This run uses the ASAP7 PDK with modified .lib files. The gates' delay, capacitance and power values were changed, so the results differ from those of the original ASAP7. The other PDK files (.lef, .gds, wire RC) are unchanged.

`src/rtl/ibex_prefetch_pkg.sv`:
```
// Shared types, default sizes and helpers for the N-request prefetch buffer.
package ibex_prefetch_pkg;

    localparam int unsigned PREFETCH_NUM_REQS   = 2;
    localparam int unsigned PREFETCH_FIFO_DEPTH = 3;

    typedef struct packed {
        logic [31:0] rdata;
        logic        err;
    } fetch_entry_t;

    // Bits needed to hold a count in the range 0..n.
    function automatic int unsigned cnt_width(input int unsigned n);
        return $clog2(n + 1);
    endfunction

endpackage

```
`src/rtl/ibex_prefetch_fifo.sv`:
```
// Circular word queue for the prefetch buffer; tracks the word address of its head entry.
module ibex_prefetch_fifo
    import ibex_prefetch_pkg::*;
#(
    parameter int unsigned  FifoDepth = PREFETCH_FIFO_DEPTH,
    parameter bit           ResetAll  = 1'b0,
    localparam int unsigned CntW      = cnt_width(FifoDepth)
) (
    input  logic            clk_i,
    input  logic            rst_ni,
    input  logic            clear_i,
    input  logic [31:0]     clear_addr_i,
    input  logic            push_i,
    input  fetch_entry_t    wdata_i,
    input  logic            pop_i,
    output logic            valid_o,
    output fetch_entry_t    rdata_o,
    output logic [31:0]     addr_o,
    output logic [CntW-1:0] cnt_o
);

    localparam int unsigned     PtrW    = (FifoDepth > 1) ? $clog2(FifoDepth) : 1;
    localparam logic [PtrW-1:0] LastPtr = PtrW'(FifoDepth - 1);
    localparam logic [CntW-1:0] FullCnt = CntW'(FifoDepth);

    fetch_entry_t    mem_q [FifoDepth];
    logic [PtrW-1:0] rptr_q, rptr_d, wptr_q, wptr_d;
    logic [CntW-1:0] cnt_q, cnt_d;
    logic [31:0]     head_addr_q, head_addr_d;
    logic            do_push, do_pop;

    function automatic logic [PtrW-1:0] ptr_inc(input logic [PtrW-1:0] p);
        return (p == LastPtr) ? '0 : p + 1'b1;
    endfunction

    assign valid_o = (cnt_q != '0);
    assign do_pop  = pop_i & valid_o & ~clear_i;
    // A push into a full queue is only accepted when the head leaves in the same cycle.
    assign do_push = push_i & ~clear_i & ((cnt_q != FullCnt) | do_pop);

    always_comb begin
        rptr_d      = rptr_q;
        wptr_d      = wptr_q;
        cnt_d       = cnt_q;
        head_addr_d = head_addr_q;
        if (clear_i) begin
            rptr_d      = '0;
            wptr_d      = '0;
            cnt_d       = '0;
            head_addr_d = clear_addr_i & 32'hFFFF_FFFC;
        end else begin
            if (do_push) wptr_d = ptr_inc(wptr_q);
            if (do_pop) begin
                rptr_d      = ptr_inc(rptr_q);
                head_addr_d = head_addr_q + 32'd4;
            end
            if (do_push && !do_pop)      cnt_d = cnt_q + 1'b1;
            else if (do_pop && !do_push) cnt_d = cnt_q - 1'b1;
        end
    end

    always_ff @(posedge clk_i or negedge rst_ni) begin
        if (!rst_ni) begin
            rptr_q <= '0;
            wptr_q <= '0;
            cnt_q  <= '0;
        end else begin
            rptr_q <= rptr_d;
            wptr_q <= wptr_d;
            cnt_q  <= cnt_d;
        end
    end

    if (ResetAll) begin : g_data_rst
        always_ff @(posedge clk_i or negedge rst_ni) begin
            if (!rst_ni) begin
                head_addr_q <= '0;
                for (int i = 0; i < FifoDepth; i++) mem_q[i] <= '0;
            end else begin
                head_addr_q <= head_addr_d;
                if (do_push) mem_q[wptr_q] <= wdata_i;
            end
        end
    end else begin : g_data_nrst
        always_ff @(posedge clk_i) begin
            head_addr_q <= head_addr_d;
            if (do_push) mem_q[wptr_q] <= wdata_i;
        end
    end

    assign rdata_o = mem_q[rptr_q];
    assign addr_o  = head_addr_q;
    assign cnt_o   = cnt_q;

endmodule

```
`src/rtl/ibex_prefetch_buffer_nreq.sv`:
```
// Instruction prefetch buffer: up to NumReqs fetches in flight, FifoDepth buffered words.
// Defining IBEX_PREFETCH_PERF_EN adds saturating discard/stall counters.
module ibex_prefetch_buffer_nreq
    import ibex_prefetch_pkg::*;
#(
    parameter int unsigned NumReqs   = PREFETCH_NUM_REQS,
    parameter int unsigned FifoDepth = PREFETCH_FIFO_DEPTH,
    parameter bit          ResetAll  = 1'b0
) (
    input  logic        clk_i,
    input  logic        rst_ni,
    input  logic        req_i,
    input  logic        branch_i,
    input  logic [31:0] addr_i,
    input  logic        ready_i,
    output logic        valid_o,
    output logic [31:0] rdata_o,
    output logic [31:0] addr_o,
    output logic        err_o,
    output logic        instr_req_o,
    input  logic        instr_gnt_i,
    output logic [31:0] instr_addr_o,
    input  logic [31:0] instr_rdata_i,
    input  logic        instr_err_i,
    input  logic        instr_rvalid_i,
`ifdef IBEX_PREFETCH_PERF_EN
    input  logic        perf_clr_i,
    output logic [15:0] perf_discard_o,
    output logic [15:0] perf_stall_o,
`endif
    output logic        busy_o
);

    localparam int unsigned OutW  = cnt_width(NumReqs);
    localparam int unsigned FifoW = cnt_width(FifoDepth);
    localparam int unsigned SumW  = cnt_width(NumReqs + FifoDepth);

    logic [OutW-1:0]  out_cnt_q, out_cnt_d, disc_cnt_q, disc_cnt_d, disc_base;
    logic             pend_q, pend_d, pend_disc_q, pend_disc_d;
    logic [31:0]      stored_addr_q, stored_addr_d, fetch_addr_q, fetch_addr_d;
    logic [31:0]      branch_addr, req_addr;
    logic [FifoW-1:0] fifo_cnt;
    logic             room, new_req, gnt_acc, rsp, drop_rsp, push;
    fetch_entry_t     push_entry, head_entry;

    assign branch_addr = addr_i & 32'hFFFF_FFFC;
    assign room        = (SumW'(fifo_cnt) + SumW'(out_cnt_q)) < SumW'(FifoDepth);
    assign new_req     = req_i & (out_cnt_q < OutW'(NumReqs)) & (room | branch_i);

    assign instr_req_o  = pend_q | new_req;
    assign req_addr     = pend_q ? stored_addr_q : (branch_i ? branch_addr : fetch_addr_q);
    assign instr_addr_o = req_addr & 32'hFFFF_FFFC;

    assign gnt_acc  = instr_req_o & instr_gnt_i;
    // Responses without an outstanding request are ignored so the counters cannot wrap.
    assign rsp      = instr_rvalid_i & (out_cnt_q != '0);
    assign drop_rsp = rsp & (branch_i | (disc_cnt_q != '0));
    assign push     = rsp & ~drop_rsp;

    always_comb begin
        out_cnt_d = out_cnt_q + OutW'(gnt_acc) - OutW'(rsp);

        disc_base = disc_cnt_q;
        if (branch_i)                     disc_base = out_cnt_q - OutW'(rsp);
        else if (rsp && disc_cnt_q != '0) disc_base = disc_cnt_q - 1'b1;
        // A held request that straddled a branch fetches a stale address: drop its response.
        disc_cnt_d = disc_base + OutW'(gnt_acc & pend_q & (pend_disc_q | branch_i));

        pend_d        = instr_req_o & ~instr_gnt_i;
        pend_disc_d   = pend_q & ~instr_gnt_i & (pend_disc_q | branch_i);
        stored_addr_d = pend_d ? instr_addr_o : stored_addr_q;

        fetch_addr_d = fetch_addr_q;
        if (new_req && !pend_q) fetch_addr_d = instr_addr_o + 32'd4;
        else if (branch_i)      fetch_addr_d = branch_addr;
    end

    always_ff @(posedge clk_i or negedge rst_ni) begin
        if (!rst_ni) begin
            out_cnt_q   <= '0;
            disc_cnt_q  <= '0;
            pend_q      <= 1'b0;
            pend_disc_q <= 1'b0;
        end else begin
            out_cnt_q   <= out_cnt_d;
            disc_cnt_q  <= disc_cnt_d;
            pend_q      <= pend_d;
            pend_disc_q <= pend_disc_d;
        end
    end

    if (ResetAll) begin : g_addr_rst
        always_ff @(posedge clk_i or negedge rst_ni) begin
            if (!rst_ni) begin
                stored_addr_q <= '0;
                fetch_addr_q  <= '0;
            end else begin
                stored_addr_q <= stored_addr_d;
                fetch_addr_q  <= fetch_addr_d;
            end
        end
    end else begin : g_addr_nrst
        always_ff @(posedge clk_i) begin
            stored_addr_q <= stored_addr_d;
            fetch_addr_q  <= fetch_addr_d;
        end
    end

    assign push_entry = '{rdata: instr_rdata_i, err: instr_err_i};

    ibex_prefetch_fifo #(
        .FifoDepth (FifoDepth),
        .ResetAll  (ResetAll)
    ) u_fifo (
        .clk_i        (clk_i),
        .rst_ni       (rst_ni),
        .clear_i      (branch_i),
        .clear_addr_i (branch_addr),
        .push_i       (push),
        .wdata_i      (push_entry),
        .pop_i        (ready_i),
        .valid_o      (valid_o),
        .rdata_o      (head_entry),
        .addr_o       (addr_o),
        .cnt_o        (fifo_cnt)
    );

    assign rdata_o = head_entry.rdata;
    assign err_o   = valid_o & head_entry.err;
    assign busy_o  = instr_req_o | (out_cnt_q != '0);

`ifdef IBEX_PREFETCH_PERF_EN
    logic [15:0] perf_discard_q, perf_stall_q;

    always_ff @(posedge clk_i or negedge rst_ni) begin
        if (!rst_ni) begin
            perf_discard_q <= '0;
            perf_stall_q   <= '0;
        end else if (perf_clr_i) begin
            perf_discard_q <= '0;
            perf_stall_q   <= '0;
        end else begin
            if (drop_rsp && perf_discard_q != 16'hFFFF)        perf_discard_q <= perf_discard_q + 16'd1;
            if (req_i && !valid_o && perf_stall_q != 16'hFFFF) perf_stall_q   <= perf_stall_q + 16'd1;
        end
    end

    assign perf_discard_o = perf_discard_q;
    assign perf_stall_o   = perf_stall_q;
`endif

endmodule

```
`config.mk`:
```
export PLATFORM = asap7
export DESIGN_NAME = ibex_prefetch_buffer_nreq
export DESIGN_NICKNAME = d
export VERILOG_FILES = /design/src/rtl/ibex_prefetch_pkg.sv /design/src/rtl/ibex_prefetch_fifo.sv /design/src/rtl/ibex_prefetch_buffer_nreq.sv
export SDC_FILE = /design/constraint.sdc
export NUM_CORES = 1
export LEC_CHECK = 0
export ABC_AREA = 1
export BC_NLDM_LIB_FILES = /design/modified/asap7sc7p5t_AO_RVT_FF_nldm_211120.lib /design/modified/asap7sc7p5t_INVBUF_RVT_FF_nldm_220122.lib /design/modified/asap7sc7p5t_OA_RVT_FF_nldm_211120.lib /design/modified/asap7sc7p5t_SIMPLE_RVT_FF_nldm_211120.lib /design/modified/asap7sc7p5t_SEQ_RVT_FF_nldm_220123.lib
export BUFFER_PORTS_ARGS = -buffer_cell BUFx2_ASAP7_75t_R
export CELL_PAD_IN_SITES_DETAIL_PLACEMENT = 1
export CELL_PAD_IN_SITES_GLOBAL_PLACEMENT = 2
export CORE_MARGIN = 1.5
export CORE_UTILIZATION = 35
export CORNER = BC
export DETAILED_ROUTE_END_ITERATION = 8
export PLACE_DENSITY_LB_ADDON = 0.15
export RECOVER_POWER = 50
export REMOVE_ABC_BUFFERS = 1
export SLEW_MARGIN = 40
export SYNTH_ARGS = -nofsm -noshare
export SYNTH_HDL_FRONTEND = slang
export SYNTH_SLANG_ARGS = --single-unit
```
`constraint.sdc`:
```
# times in ps, capacitances in fF
create_clock -name clk_i -period 370 [get_ports clk_i]
set_input_delay 37 -clock clk_i [delete_from_list [all_inputs] [get_ports clk_i]]
set_output_delay 37 -clock clk_i [all_outputs]
set_load 2 [all_outputs]
```
`asap7_excerpts/config.mk`:
```
# Some lines of asap7/config.mk
# The design's config.mk overrides what is set with ?=.
export DONT_USE_CELLS          = *x1p*_ASAP7* *xp*_ASAP7*
export DONT_USE_CELLS          += SDF* ICG*
export IO_PLACER_H             ?= M4
export IO_PLACER_V             ?= M5
export PLACE_DENSITY ?= 0.60
export MIN_ROUTING_LAYER       ?= M2
export MIN_CLK_ROUTING_LAYER   ?= M4
export MAX_ROUTING_LAYER       ?= M7
```
`asap7_excerpts/tech.lef`:
```
# Some lines of asap7/lef/asap7_tech_1x_201209.lef
LAYER M1
  TYPE ROUTING ;
  DIRECTION VERTICAL ;
  PITCH 0.036 ;
  WIDTH 0.018 ;
END M1
LAYER M2
  TYPE ROUTING ;
  DIRECTION HORIZONTAL ;
  WIDTH 0.018 ;
  PITCH 0.045 0.036 ;
END M2
LAYER M3
  TYPE ROUTING ;
  DIRECTION VERTICAL ;
  PITCH 0.036 ;
  WIDTH 0.018 ;
END M3
LAYER M4
  TYPE ROUTING ;
  DIRECTION HORIZONTAL ;
  PITCH 0.048 ;
  WIDTH 0.024 ;
END M4
LAYER M5
  TYPE ROUTING ;
  DIRECTION VERTICAL ;
  PITCH 0.048 ;
  WIDTH 0.024 ;
END M5
LAYER M6
  TYPE ROUTING ;
  DIRECTION HORIZONTAL ;
  PITCH 0.064 ;
  WIDTH 0.032 ;
END M6
LAYER M7
  TYPE ROUTING ;
  DIRECTION VERTICAL ;
  PITCH 0.064 ;
  WIDTH 0.032 ;
  TYPE ROUTING ;
  DIRECTION VERTICAL ;
END M7
# Some lines of asap7/lef/asap7sc7p5t_28_R_1x_220121a.lef
SITE asap7sc7p5t
  CLASS CORE ;
  SIZE 0.054 BY 0.270 ;
END asap7sc7p5t
```
`asap7_excerpts/setRC.tcl`:
```
# Some lines of asap7/setRC.tcl
# Resistance in kohm and capacitance in fF, per um of wire. Final timing uses extracted values instead.
set_layer_rc -layer M2 -resistance 4.62311E-02 -capacitance 1.84542E-01
set_layer_rc -layer M3 -resistance 3.63251E-02 -capacitance 1.53955E-01
set_layer_rc -layer M4 -resistance 2.03083E-02 -capacitance 1.89434E-01
set_layer_rc -layer M5 -resistance 1.93005E-02 -capacitance 1.71593E-01
set_layer_rc -layer M6 -resistance 1.18619E-02 -capacitance 1.76146E-01
set_layer_rc -layer M7 -resistance 1.25311E-02 -capacitance 1.47030E-01
set_wire_rc -signal -resistance 3.23151E-02 -capacitance 1.73323E-01
set_wire_rc -clock -resistance 5.13971E-02 -capacitance 1.44549E-01
```
`asap7_excerpts/modified/cells.lib`:
```
/* Modified .lib (not the original ASAP7 values) */
/* An excerpt, not the whole library; the values are the modified ones that the flow read. Cells:
   for some kinds of gate, the type with the most instances after synthesis of the first run. It
   also covers part of the worst setup path after layout of the first run. Some of that path's arcs
   have their delay table, with only the index points near the path's slews and loads. Further
   tables are examples, with their first few index points only. Units and nominal conditions, the
   same in each file, are given once. Other cells, attributes and tables are omitted. */
/* /design/modified/asap7sc7p5t_AO_RVT_FF_nldm_211120.lib (modified) */
library (asap7sc7p5t_AO_RVT_FF_nldm_211120) {
  delay_model : table_lookup;
  capacitive_load_unit (1,ff);
  leakage_power_unit : "1pW";
  time_unit : "1ps";
  voltage_unit : "1V";
  nom_voltage : 0.77;
  lu_table_template (delay_template_7x7_x1) {
    variable_1 : input_net_transition;
    variable_2 : total_output_net_capacitance;
  }
  cell (AO21x1_ASAP7_75t_R) {
    area : 0.08748;
    leakage_power () {
      value : 57.4106;
    }
    pin (Y) {
      direction : output;
      function : "(A1 * A2) + (B)";
      timing () {
        related_pin : "A1";
        timing_sense : positive_unate;
        timing_type : combinational;
        cell_rise (delay_template_7x7_x1) {
          index_1 ("5, 10, 20");
          index_2 ("0.72, 1.44");
          values ( \
            "12.7977, 15.1586", \
            "13.709, 16.0737", \
            "15.2177, 17.6257" \
          );
        }
      }
    }
    pin (A1) {
      direction : input;
      capacitance : 0.558007;
    }
    pin (A2) {
      direction : input;
      capacitance : 0.570756;
    }
    pin (B) {
      direction : input;
      capacitance : 0.571017;
    }
  }
}
/* /design/modified/asap7sc7p5t_INVBUF_RVT_FF_nldm_220122.lib (modified) */
library (asap7sc7p5t_INVBUF_RVT_FF_nldm_211120) {
  lu_table_template (delay_template_7x7_x1) {
    variable_1 : input_net_transition;
    variable_2 : total_output_net_capacitance;
  }
  cell (BUFx2_ASAP7_75t_R) {
    area : 0.0729;
    leakage_power () {
      value : 56.5361;
    }
    pin (Y) {
      direction : output;
      function : "A";
      timing () {
        related_pin : "A";
        timing_sense : positive_unate;
        timing_type : combinational;
        cell_rise (delay_template_7x7_x1) {
          index_1 ("20, 40, 80");
          index_2 ("23.04, 46.08, 92.16");
          values ( \
            "51.1636, 84.587, 151.371", \
            "55.4294, 88.8476, 155.63", \
            "60.9827, 94.4297, 161.214" \
          );
        }
        cell_fall (delay_template_7x7_x1) {
          index_1 ("10, 20");
          index_2 ("1.44, 2.88, 5.76");
          values ( \
            "16.5363, 18.9696, 23.1344", \
            "19.9745, 22.4173, 26.5851" \
          );
        }
      }
    }
    pin (A) {
      direction : input;
      capacitance : 0.502027;
    }
  }
  cell (INVx1_ASAP7_75t_R) {
    area : 0.04374;
    leakage_power () {
      value : 15.0035;
    }
    pin (Y) {
      direction : output;
      function : "!A";
      timing () {
        related_pin : "A";
        timing_sense : negative_unate;
        timing_type : combinational;
        cell_fall (delay_template_7x7_x1) {
          index_1 ("5, 10, 20, 40");
          index_2 ("1.44, 2.88, 5.76");
          values ( \
            "4.33758, 6.61596, 11.1515", \
            "5.39696, 7.7314, 12.2227", \
            "6.90894, 9.76405, 14.4495", \
            "8.85136, 12.7121, 18.5299" \
          );
        }
      }
    }
    pin (A) {
      direction : input;
      capacitance : 0.615344;
    }
  }
}
/* /design/modified/asap7sc7p5t_OA_RVT_FF_nldm_211120.lib (modified) */
library (asap7sc7p5t_OA_RVT_FF_nldm_211120) {
  lu_table_template (delay_template_7x7_x1) {
    variable_1 : input_net_transition;
    variable_2 : total_output_net_capacitance;
  }
  power_lut_template (power_template_7x7_x1) {
    variable_1 : input_transition_time;
    variable_2 : total_output_net_capacitance;
  }
  cell (OA21x2_ASAP7_75t_R) {
    area : 0.10206;
    leakage_power () {
      value : 54.4608;
    }
    pin (Y) {
      direction : output;
      function : "(A1 * B) + (A2 * B)";
      timing () {
        related_pin : "A1";
        timing_sense : positive_unate;
        timing_type : combinational;
        cell_rise (delay_template_7x7_x1) {
          index_1 ("160, 320");
          index_2 ("1.44, 2.88");
          values ( \
            "31.6194, 34.0645", \
            "39.2559, 42.0572" \
          );
        }
      }
      internal_power () {
        related_pin : "B";
        when : "(!A1 * A2)";
        rise_power (power_template_7x7_x1) {
          index_1 ("5, 10, 20");
          index_2 ("1.44, 2.88, 5.76");
          values ( \
            "0.358182, 0.374758, 0.393229", \
            "0.348449, 0.363925, 0.383378", \
            "0.340603, 0.351678, 0.3585" \
          );
        }
      }
    }
    pin (A1) {
      direction : input;
      capacitance : 0.649275;
    }
    pin (A2) {
      direction : input;
      capacitance : 0.680915;
    }
    pin (B) {
      direction : input;
      capacitance : 0.668137;
    }
  }
}
/* /design/modified/asap7sc7p5t_SIMPLE_RVT_FF_nldm_211120.lib (modified) */
library (asap7sc7p5t_SIMPLE_RVT_FF_nldm_250407) {
  lu_table_template (delay_template_7x7) {
    variable_1 : input_net_transition;
    variable_2 : total_output_net_capacitance;
  }
  power_lut_template (power_template_7x7) {
    variable_1 : input_transition_time;
    variable_2 : total_output_net_capacitance;
  }
  cell (AND3x1_ASAP7_75t_R) {
    area : 0.08748;
    cell_leakage_power : 41.9135;
    leakage_power () {
      value : 41.9135;
    }
    pin (Y) {
      direction : output;
      function : "(A * B * C)";
      timing () {
        related_pin : "A";
        timing_sense : positive_unate;
        timing_type : combinational;
        cell_rise (delay_template_7x7) {
          index_1 ("5, 10");
          index_2 ("0.72, 1.44");
          values ( \
            "13.6292, 15.8443", \
            "14.7158, 16.9186" \
          );
        }
      }
    }
    pin (A) {
      direction : input;
      capacitance : 0.672922;
    }
    pin (B) {
      direction : input;
      capacitance : 0.63082;
    }
    pin (C) {
      direction : input;
      capacitance : 0.66478;
    }
  }
  cell (NAND2x1_ASAP7_75t_R) {
    area : 0.08748;
    cell_leakage_power : 32.13;
    leakage_power () {
      value : 32.13;
    }
    pin (Y) {
      direction : output;
      function : "(!A) + (!B)";
      timing () {
        related_pin : "A";
        timing_sense : negative_unate;
        timing_type : combinational;
        cell_rise (delay_template_7x7) {
          index_1 ("5, 10, 20");
          index_2 ("0.72, 1.44, 2.88");
          values ( \
            "4.96316, 6.24461, 8.73555", \
            "6.01215, 7.30125, 9.80915", \
            "7.86835, 9.40218, 12.009" \
          );
        }
      }
      internal_power () {
        related_pin : "B";
        rise_power (power_template_7x7) {
          index_1 ("5, 10, 20");
          index_2 ("0.72, 1.44");
          values ( \
            "0.32633, 0.356784", \
            "0.297632, 0.324054", \
            "0.287487, 0.303293" \
          );
        }
      }
    }
    pin (A) {
      direction : input;
      capacitance : 0.852394;
    }
    pin (B) {
      direction : input;
      capacitance : 0.853634;
    }
  }
  cell (NOR2x1_ASAP7_75t_R) {
    area : 0.08748;
    cell_leakage_power : 41.2856;
    leakage_power () {
      value : 41.2856;
    }
    pin (Y) {
      direction : output;
      function : "(!A * !B)";
      timing () {
        related_pin : "A";
        timing_sense : negative_unate;
        timing_type : combinational;
        cell_rise (delay_template_7x7) {
          index_1 ("5, 10, 20");
          index_2 ("0.72, 1.44, 2.88");
          values ( \
            "5.07968, 6.49394, 9.26006", \
            "5.9921, 7.4515, 10.2315", \
            "7.16759, 8.9076, 11.9966" \
          );
        }
      }
    }
    pin (A) {
      direction : input;
      capacitance : 1.03497;
    }
    pin (B) {
      direction : input;
      capacitance : 1.04898;
    }
  }
  cell (OR2x2_ASAP7_75t_R) {
    area : 0.08748;
    cell_leakage_power : 74.7593;
    leakage_power () {
      value : 74.7593;
    }
    pin (Y) {
      direction : output;
      function : "(A) + (B)";
      timing () {
        related_pin : "A";
        timing_sense : positive_unate;
        timing_type : combinational;
        cell_rise (delay_template_7x7) {
          index_1 ("5, 10, 20");
          index_2 ("1.44, 2.88, 5.76");
          values ( \
            "12.9982, 15.1415, 18.9199", \
            "14.4184, 16.5562, 20.3416", \
            "17.0952, 19.2329, 23.0083" \
          );
        }
      }
    }
    pin (A) {
      direction : input;
      capacitance : 0.551154;
    }
    pin (B) {
      direction : input;
      capacitance : 0.54916;
    }
  }
  cell (TIEHIx1_ASAP7_75t_R) {
    area : 0.04374;
    cell_leakage_power : 0.700525;
    leakage_power () {
      value : 0.700525;
    }
    pin (H) {
      direction : output;
      function : "1";
    }
  }
  cell (XOR2x2_ASAP7_75t_R) {
    area : 0.16038;
    cell_leakage_power : 118.29;
    leakage_power () {
      value : 118.29;
    }
    pin (Y) {
      direction : output;
      function : "(A * !B) + (!A * B)";
      timing () {
        related_pin : "A";
        timing_sense : non_unate;
        timing_type : combinational;
        cell_rise (delay_template_7x7) {
          index_1 ("5, 10");
          index_2 ("1.44, 2.88, 5.76");
          values ( \
            "23.7056, 26.3587, 30.875", \
            "25.2114, 27.8687, 32.3841" \
          );
        }
      }
    }
    pin (A) {
      direction : input;
      capacitance : 0.876327;
    }
    pin (B) {
      direction : input;
      capacitance : 0.951931;
    }
  }
}
/* /design/modified/asap7sc7p5t_SEQ_RVT_FF_nldm_220123.lib (modified) */
library (asap7sc7p5t_SEQ_RVT_FF_nldm_220123) {
  lu_table_template (delay_template_7x7) {
    variable_1 : input_net_transition;
    variable_2 : total_output_net_capacitance;
  }
  power_lut_template (passive_power_template_7x1) {
    variable_1 : input_transition_time;
  }
  cell (DFFASRHQNx1_ASAP7_75t_R) {
    area : 0.37908;
    pin (QN) {
      direction : output;
      function : "IQN";
      timing () {
        related_pin : "CLK";
        timing_sense : non_unate;
        timing_type : rising_edge;
        cell_rise (delay_template_7x7) {
          index_1 ("10, 20");
          index_2 ("0.72, 1.44, 2.88");
          values ( \
            "43.0741, 47.0411, 53.5734", \
            "46.1068, 50.0743, 56.606" \
          );
        }
      }
    }
    pin (CLK) {
      direction : input;
      capacitance : 0.437742;
    }
    pin (D) {
      direction : input;
      capacitance : 0.542383;
    }
    pin (RESETN) {
      direction : input;
      capacitance : 0.698531;
    }
    pin (SETN) {
      direction : input;
      capacitance : 1.01308;
    }
    ff (IQN,IQNN) {
      clear : "!SETN";
      clocked_on : "CLK";
      next_state : "!D";
      preset : "!RESETN";
    }
  }
  cell (DFFHQNx1_ASAP7_75t_R) {
    area : 0.2916;
    leakage_power () {
      value : 72.335;
    }
    pin (QN) {
      direction : output;
      function : "IQN";
    }
    pin (CLK) {
      direction : input;
      capacitance : 0.454149;
      internal_power () {
        when : "(!D * !QN)";
        fall_power (passive_power_template_7x1) {
          index_1 ("5, 10, 20");
          values ( \
            "1.02921, 1.0209, 1.01351" \
          );
        }
      }
    }
    pin (D) {
      direction : input;
      capacitance : 0.540574;
    }
    ff (IQN,IQNN) {
      clocked_on : "CLK";
      next_state : "!D";
    }
  }
}
```
# results with the modified .lib
# --- Cells and area after synthesis of the first run, for the excerpt's cell types ---
synth_cells_by_type:
  columns: ["lib_cell", "n", "total_area_um2"]
  rows:
  - ["NAND2x1", 510, 44.615]
  - ["INVx1", 196, 8.573]
  - ["DFFHQNx1", 189, 55.112]
  - ["AO21x1", 125, 10.935]
  - ["OA21x2", 109, 11.125]
  - ["NOR2x1", 100, 8.748]
  - ["BUFx2", 44, 3.208]
  - ["XOR2x2", 14, 2.245]
  - ["DFFASRHQNx1", 12, 4.549]
  - ["AND3x1", 11, 0.962]
  - ["OR2x2", 6, 0.525]
  - ["TIEHIx1", 1, 0.044]
  - ["types not in the excerpt (22)", 215, 28.329]
  - ["total", 1532, 178.970]

# --- Slew, load and delay along the final worst setup path of the first run ---
# Loads are pin plus wire capacitance. Wire resistance can move a delay away from a plain table lookup.
layout_launch:
  path_kind: "flip-flop to output port"
  launch_clock_arrival_ps: 68.5
layout_path_arcs:
  columns: ["lib_cell", "arc", "edge_in_out", "wire_delay_in_ps", "in_slew_ps", "fanout", "load_fF", "arc_delay_ps", "t_out_ps"]
  rows:
  - ["DFFASRHQNx1", "CLK -> QN", "rise -> rise", 0.0, 12.0, 2, 2.39, 51.9, 120.3]
  - ["BUFx2", "A -> Y", "rise -> rise", 0.2, 27.7, 43, 47.89, 78.0, 198.5]
  - ["OA21x2", "A1 -> Y", "rise -> rise", 24.7, 189.9, 2, 1.97, 33.9, 257.1]
  - ["INVx1", "A -> Y", "rise -> fall", 0.1, 12.1, 3, 2.53, 7.5, 264.7]
  - ["BUFx2", "A -> Y", "fall -> fall", 0.1, 10.5, 1, 2.29, 18.0, 282.9]
layout_path_end:
  arrival_ps: 283.2
  t_required_ps: 333.0
  slack_ps: 49.8

# results with the modified .lib
==> impl_metrics.csv, run 1 <==
group,metric,value,unit
floorplan,die_h,25.6,um
timing,fin_skew,6.03,ps
pwr,p_per_area,26300,mW/mm^2
synthesis,synth_seq_area_share,33.3,%
placement,placement.io_buffers,165,
clock_tree,cts_setup_buffers,0,
timing,max_freq,3120,MHz
synthesis,syn_inst,1532,
worst_setup_path,required,333,ps
synthesis,synth_cell_types,34,
floorplan,initial_utilization,35.4,%
timing,tns,0,ps
global_route,grt-ovfl-total,0,
cells_and_area,nFillCells,3362,
floorplan,die_x,25.6,um
clock_tree,cts_tree,"built",
cells_and_area,drive_gt1_share,27.7,%
cells_and_area,nNetsFinal,1855,
global_route,grt_usage,7.95,%
detailed_routing,drc_errors,0,
clock_tree,cts_resized,0,
clock_tree,clock-root-buffer,"BUFx8",
synthesis,synth_ff_type,"DFFHQNx1",
pwr,p_leak,65.6,nW
synthesis,async_reset_ff_share,5.97,%
clock_tree,htree_levels,1,
synthesis,synth_top_cells_by_count,"510 x NAND2x1, 196 x INVx1, 189 x DFFHQNx1, 125 x AO21x1, 109 x OA21x2",
worst_setup_path,critPathLaunchType,"flip-flop",
timing,max_slew_margin,19.7,%
timing,tightest_slew,257,ps
clock_tree,path_clk_slew,12,ps
flow_run,drv_cap,1,
cells_and_area,syn_to_final_growth,13.9,%
timing,setup_ws,49.8,ps
detailed_routing,via_per_inst,6.56,
placement,post-place-ws,78.5,ps
timing,drv_slew,0,
synthesis,avgSynthCellArea,0.117,um^2
floorplan,rows,83,
floorplan,io_pins,172,
clock_tree,clk_latency,69,ps
synthesis,ys_top_cells_by_area,"DFFHQNx1 31%, NAND2x1 25%, OA21x2 6.2%, AO21x1 6.1%, NOR2x1 4.9%",
global_route,grt_pass1_vias,12299,
floorplan,core_area,506,um^2
detailed_routing,drt-wirelength-per-cell,2.23,um
run_status,failed_checks,"capacitance limit",
detailed_routing,ant_nets,0,
synthesis,syn_area,179,um^2
run_status,outcome,"complete, but fails checks",
worst_setup_path,r2r_cells,4,
synthesis,yosys_register_bits,201,
detailed_routing,vias,12843,
cells_and_area,diodes,0,
worst_setup_path,cp.arrival,283,ps
clock_tree,cts_buffers,14,
pwr,irDropWorstVdd,10.0,mV
detailed_routing,drt-initial-drc-count,143,
worst_setup_path,path_max_fanout,43,
timing,rsz0062_at_grt,"false",
worst_setup_path,cp-end-kind,"output port",
synthesis,ys_warn_count,1,
global_route,grt_first_pass_wirelength,6.65,mm
timing,setup_viol,0,
timing,finalHoldViolCount,0,
timing,min_period,320,ps
min_path,hold_depth,6,
min_path,hp-class,"in2reg",
placement,place.gp.congestion,0.544,
synthesis,yosysTopAreaCell,"DFFHQNx1",
clock_tree,cts.sinks,201,
synthesis,synthMostInstantiatedCell,"NAND2x1",
detailed_routing,drt-pass1-iter-count,2,
synthesis,netlist.area_leader.share,30.8,%
worst_setup_path,criticalPathCategory,"reg2out",
timing,min_period_over_period,86.5,%
placement,dp_hpwl,3.12,mm
floorplan,die-area,656,um^2
clock_tree,cts_max_path_buffers,3,
global_route,grt_max_degree,60,
detailed_routing,wirelength,4.36,mm
cells by family after synthesis:
kind of cell    share of synthesized area [%]
compound gates                           17.9
flops                                    33.3
simple gates                             38.1
other cells                            0.0489
buf+inv                                  9.16
xor+xnor                                 1.52
layout make-up:
class	instances	area, um^2	share of cell area (%)
Multi-Input combinational cell	1053	103	50.3
Tie cell	16	0.700	0.343
Sequential cell	201	59.7	29.3
Timing Repair Buffer	297	21.8	10.7
Inverter	200	8.85	4.34
Clock inverter	3	0.204	0.100
Tap cell	166	4.84	2.37
Clock buffer	21	5.22	2.56
critical path, stage by stage (launching register included):
cell and delay [ps]:
DFFASRHQNx1 52, BUFx2 78, OA21x2 34, INVx1 8, BUFx2 18
final timing paths:
kind | from | end | slack (ps)
worst max-delay path | pend_q | instr_addr_o[31] | 50
worst min-delay path | addr_i[25] | fetch_addr_q[25] | 2
worst max register to register | pend_q | stored_addr_q[30] | 55
worst min register to register | u_fifo.addr_o[2] | u_fifo.addr_o[2] | 42
max in group asynchronous | rst_ni | u_fifo.rptr_q[0] | 348
min in group asynchronous | rst_ni | out_cnt_q[0] | 7
sequential cells by signal, indices dropped and copies added (netlist names):
signal,count
stored_addr_q,30
u_fifo.addr_o,30
u_fifo.rptr_q,2
u_fifo.wptr_q,2
pend_q,1
disc_cnt_q,2
out_cnt_q,2
fetch_addr_q,30
u_fifo.mem_q,99
u_fifo.cnt_o,2
pend_disc_q,1
cells in the final DEF, fill, tap and decap left out, types with 2 or more instances in the layout:
master	count
INVx3	4
NOR2x2	2
NOR2x1	101
AND3x1	11
XNOR2x2	3
BUFx16f	12
XOR2x2	14
BUFx8	3
BUFx3	6
AND2x2	8
OA21x2	109
TIELOx1	4
AOI21x1	2
BUFx2	294
NAND2x1	513
INVx1	197
TIEHIx1	12
AO221x1	3
AO21x1	125
AND4x1	2
NOR3x1	3
OAI21x1	75
OR4x1	2
NAND2x2	29
DFFHQNx1	189
NAND3x1	41
DFFASRHQNx1	12
OR2x2	6
what timing repair did:
action                     4_1_cts  5_1_grt
setup endpoints to repair        0        0
hold endpoints to repair       177        0
hold buffers                   119        0
through the flow:
| stage | hold WS (ps) | instance area (um^2) | cells | utilization [%] | power, mW |
|---|---|---|---|---|---|
| 2_1_floorplan | 18.1 | 172 | 1470 | - | 4.00 |
| 3_3_place_gp | 40.4 | 190 | 1814 | 37.6 | 4.47 |
| 3_5_place_dp | 40.3 | 190 | 1814 | 37.6 | 4.48 |
| 4_1_cts | 0.479 | 204 | 1957 | 40.4 | 5.41 |
| 5_1_grt | 0.597 | 204 | 1957 | 40.3 | 5.54 |
| 6_report | 2.23 | 204 | 1957 | 40.3 | 5.37 |
power by group:
group / leakage [nW] / internal, mW / switching, mW / total (mW)
combinational: 48.6 / 1.36 / 1.01 / 2.37
sequential: 13.6 / 1.91 / 0.180 / 2.09
clock: 3.37 / 0.618 / 0.289 / 0.908
total: 65.6 / 3.89 / 1.48 / 5.37
layer usage:
metal | GRT usage [%] | up-vias | routed length [um]
M6 | 0 | 0 | 0
M3 | 15.1 | 410 | 1930
M1 | - | 5202 | -
M7 | 0 | - | 0
M5 | 1.54 | 0 | 126
M4 | 1.71 | 107 | 236
M2 | 20.3 | 7124 | 2060
(Power assumes the default switching activity.)
==> run 2, diff against run 1 <==
Settings changed: GPL_TIMING_DRIVEN set to 0.
# results with the modified .lib
==> impl_metrics.csv, run 2 (synthesized netlist as in run 1, its figures left out) <==
group,metric,value,unit
run_status,outcome,"complete, but fails checks",
run_status,failed_checks,"capacitance limit",
clock_tree,cts_resized,0,
floorplan,rows,83,
placement,placement.io_buffers,165,
detailed_routing,drt-wirelength-per-cell,2.20,um
cells_and_area,seqCellArea,59.7,um^2
cells_and_area,layout_commonest_cell,"NAND2x1",
cells_and_area,nNetsFinal,1862,
pwr,p_per_area,26400,mW/mm^2
timing,fin_skew,6.02,ps
placement,dp_hpwl,3.12,mm
pwr,switching_share,27.5,%
worst_setup_path,r2r_slack,36,ps
clock_tree,cts_setup_buffers,0,
floorplan,die_x,25.6,um
placement,place_area,191,um^2
cells_and_area,diodes,0,
cells_and_area,fin_area,206,um^2
floorplan,core_area,506,um^2
worst_setup_path,cp-end-kind,"output port",
worst_setup_path,criticalPathCategory,"reg2out",
clock_tree,cts_tree,"built",
worst_setup_path,slowest_delay,84,ps
worst_setup_path,required,333,ps
min_path,hold_depth,6,
pwr,pwr-share-comb,44.6,%
floorplan,io_pins,172,
pwr,irDropWorstVdd,9.78,mV
min_path,hp-class,"in2reg",
timing,rsz0062_at_grt,"false",
global_route,grt_usage,7.96,%
timing,drv_slew,0,
cells_and_area,layout_common_cells,"513 x NAND2x1, 290 x BUFx2, 198 x INVx1",
worst_setup_path,path_max_fanout,44,
pwr,power_frac_seq,38.6,%
placement,place.gp.congestion,0.543,
timing,max_slew_margin,5.99,%
clock_tree,hold_buffers,124,
pwr,intPower,3.93,mW
pwr,p_leak,67.1,nW
cells_and_area,drive_gt1_share,28.0,%
cells_and_area,regMostFlops,"u_fifo.mem_q",
global_route,grt_pass1_vias,12432,
floorplan,die-area,656,um^2
flow_run,drv_cap,5,
min_path,hold_path_end,"u_fifo.addr_o[14]",
clock_tree,cts_buffers,15,
clock_tree,htree_levels,1,
cells_and_area,multi_input_area,103,um^2
worst_setup_path,r2r-end,"u_fifo.mem_q[2][31]",
detailed_routing,drt-pass1-iter-count,4,
detailed_routing,via_per_inst,6.43,
detailed_routing,vias,12643,
pwr,switchingPower,1.49,mW
timing,min_period,344,ps
min_path,hold_path.startpoint,"addr_i[14]",
detailed_routing,ant_nets,0,
cells_and_area,nFillCells,3332,
worst_setup_path,critPathLaunchType,"flip-flop",
cells_and_area,syn_to_final_growth,14.9,%
detailed_routing,wirelength,4.33,mm
timing,tightest_slew,301,ps
floorplan,die_h,25.6,um
pwr,power.total,5.43,mW
cells_and_area,largest_reg_flops,99,
clock_tree,cts.sinks,201,
pwr,p_clk_share,16.9,%
clock_tree,clk_latency,70,ps
global_route,grt-ovfl-total,0,
global_route,grt_max_degree,68,
timing,finalHoldViolCount,0,
clock_tree,path_clk_slew,12,ps
worst_setup_path,crit_chain,"BUFx6f > INVx1 > NAND2x1 > NAND2x2 > BUFx2",
worst_setup_path,crit-reg2reg-launch,"u_fifo.cnt_o[1]",
worst_setup_path,cp_slowest_cell,"INVx1",
timing,setup_viol,0,
timing,min_period_over_period,93.1,%
clock_tree,clock-root-buffer,"BUFx8",
detailed_routing,drc_errors,0,
global_route,grt_first_pass_wirelength,6.66,mm
worst_setup_path,cp.arrival,307,ps
worst_setup_path,r2r_cells,7,
detailed_routing,drt-initial-drc-count,211,
timing,max_freq,2900,MHz
clock_tree,cts_max_path_buffers,3,
floorplan,initial_utilization,35.4,%
==> run 2: changes by cell type in the layout (fill, tap and decap cells not counted), moves of 2 or more <==
| cell | before | now |
|---|---|---|
| INVx2 | 1 | 3 |
| BUFx2 | 294 | 290 |
| INVx5 | 0 | 2 |
| BUFx3 | 6 | 1 |
| BUFx6f | 1 | 12 |
| BUFx16f | 12 | 14 |
| INVx3 | 4 | 2 |
==> run 2: worst max-delay path by stage <==
stage | startpoint | endpoint | slack, ps | depth (start not counted)
after floorplan | pend_q | fetch_addr_q[10] | 6 | 4
after global placement | pend_q | fetch_addr_q[10] | -96 | 4
after detailed placement | branch_i | u_fifo.addr_o[7] | 4 | 7
after CTS | u_fifo.rptr_q[0] | err_o | 31 | 7
after global routing | pend_q | instr_addr_o[24] | 9 | 5
final | pend_q | instr_addr_o[24] | 26 | 5
==> run 2: critical path: cells and delay by family (launching register included) <==
family,cells,cell delay (ps)
and+or+nand+nor,2,22
buffers and inverters,3,130
DFF,1,65
==> run 2: metal layers <==
layer	routed length (um)	vias to the layer above	global-route usage, %
M2	2040	6963	20.1
M7	0	-	0
M1	-	5217	-
M4	237	109	1.89
M6	0	0	0
M3	1930	354	15.4
M5	115	0	1.43
==> run 2: power by group through the flow <==
stage,Sequential (mW),Clock (mW),Combinational [mW]
2_1_floorplan,2.14,0,1.85
3_3_place_gp,2.17,0,2.32
3_5_place_dp,2.14,0,2.39
4_1_cts,2.10,0.931,2.44
5_1_grt,2.11,0.960,2.54
6_report,2.09,0.916,2.42
==> run 2: layout make-up <==
cell class,count,share of cell area [%]
Inverter,200,4.29
Sequential cell,201,29.0
Clock buffer,19,2.46
Clock inverter,7,0.390
Tap cell,166,2.35
Multi-Input combinational cell,1053,49.9
Timing Repair Buffer,303,11.3
Tie cell,16,0.340
==> run 2: stage by stage <==
stage                     util, %  TNS [ps]  worst slack [ps]  std cells  hold slack, ps
after global routing         40.7         0              9.40       1965           0.482
after CTS                    40.7         0              30.6       1964          0.0210
after global placement       37.3     -8352             -95.7       1801            40.7
after detailed placement     37.8         0              4.37       1814            41.2
after floorplan                 -         0              6.44       1470            18.1
final                        40.7         0              25.6       1965            3.21
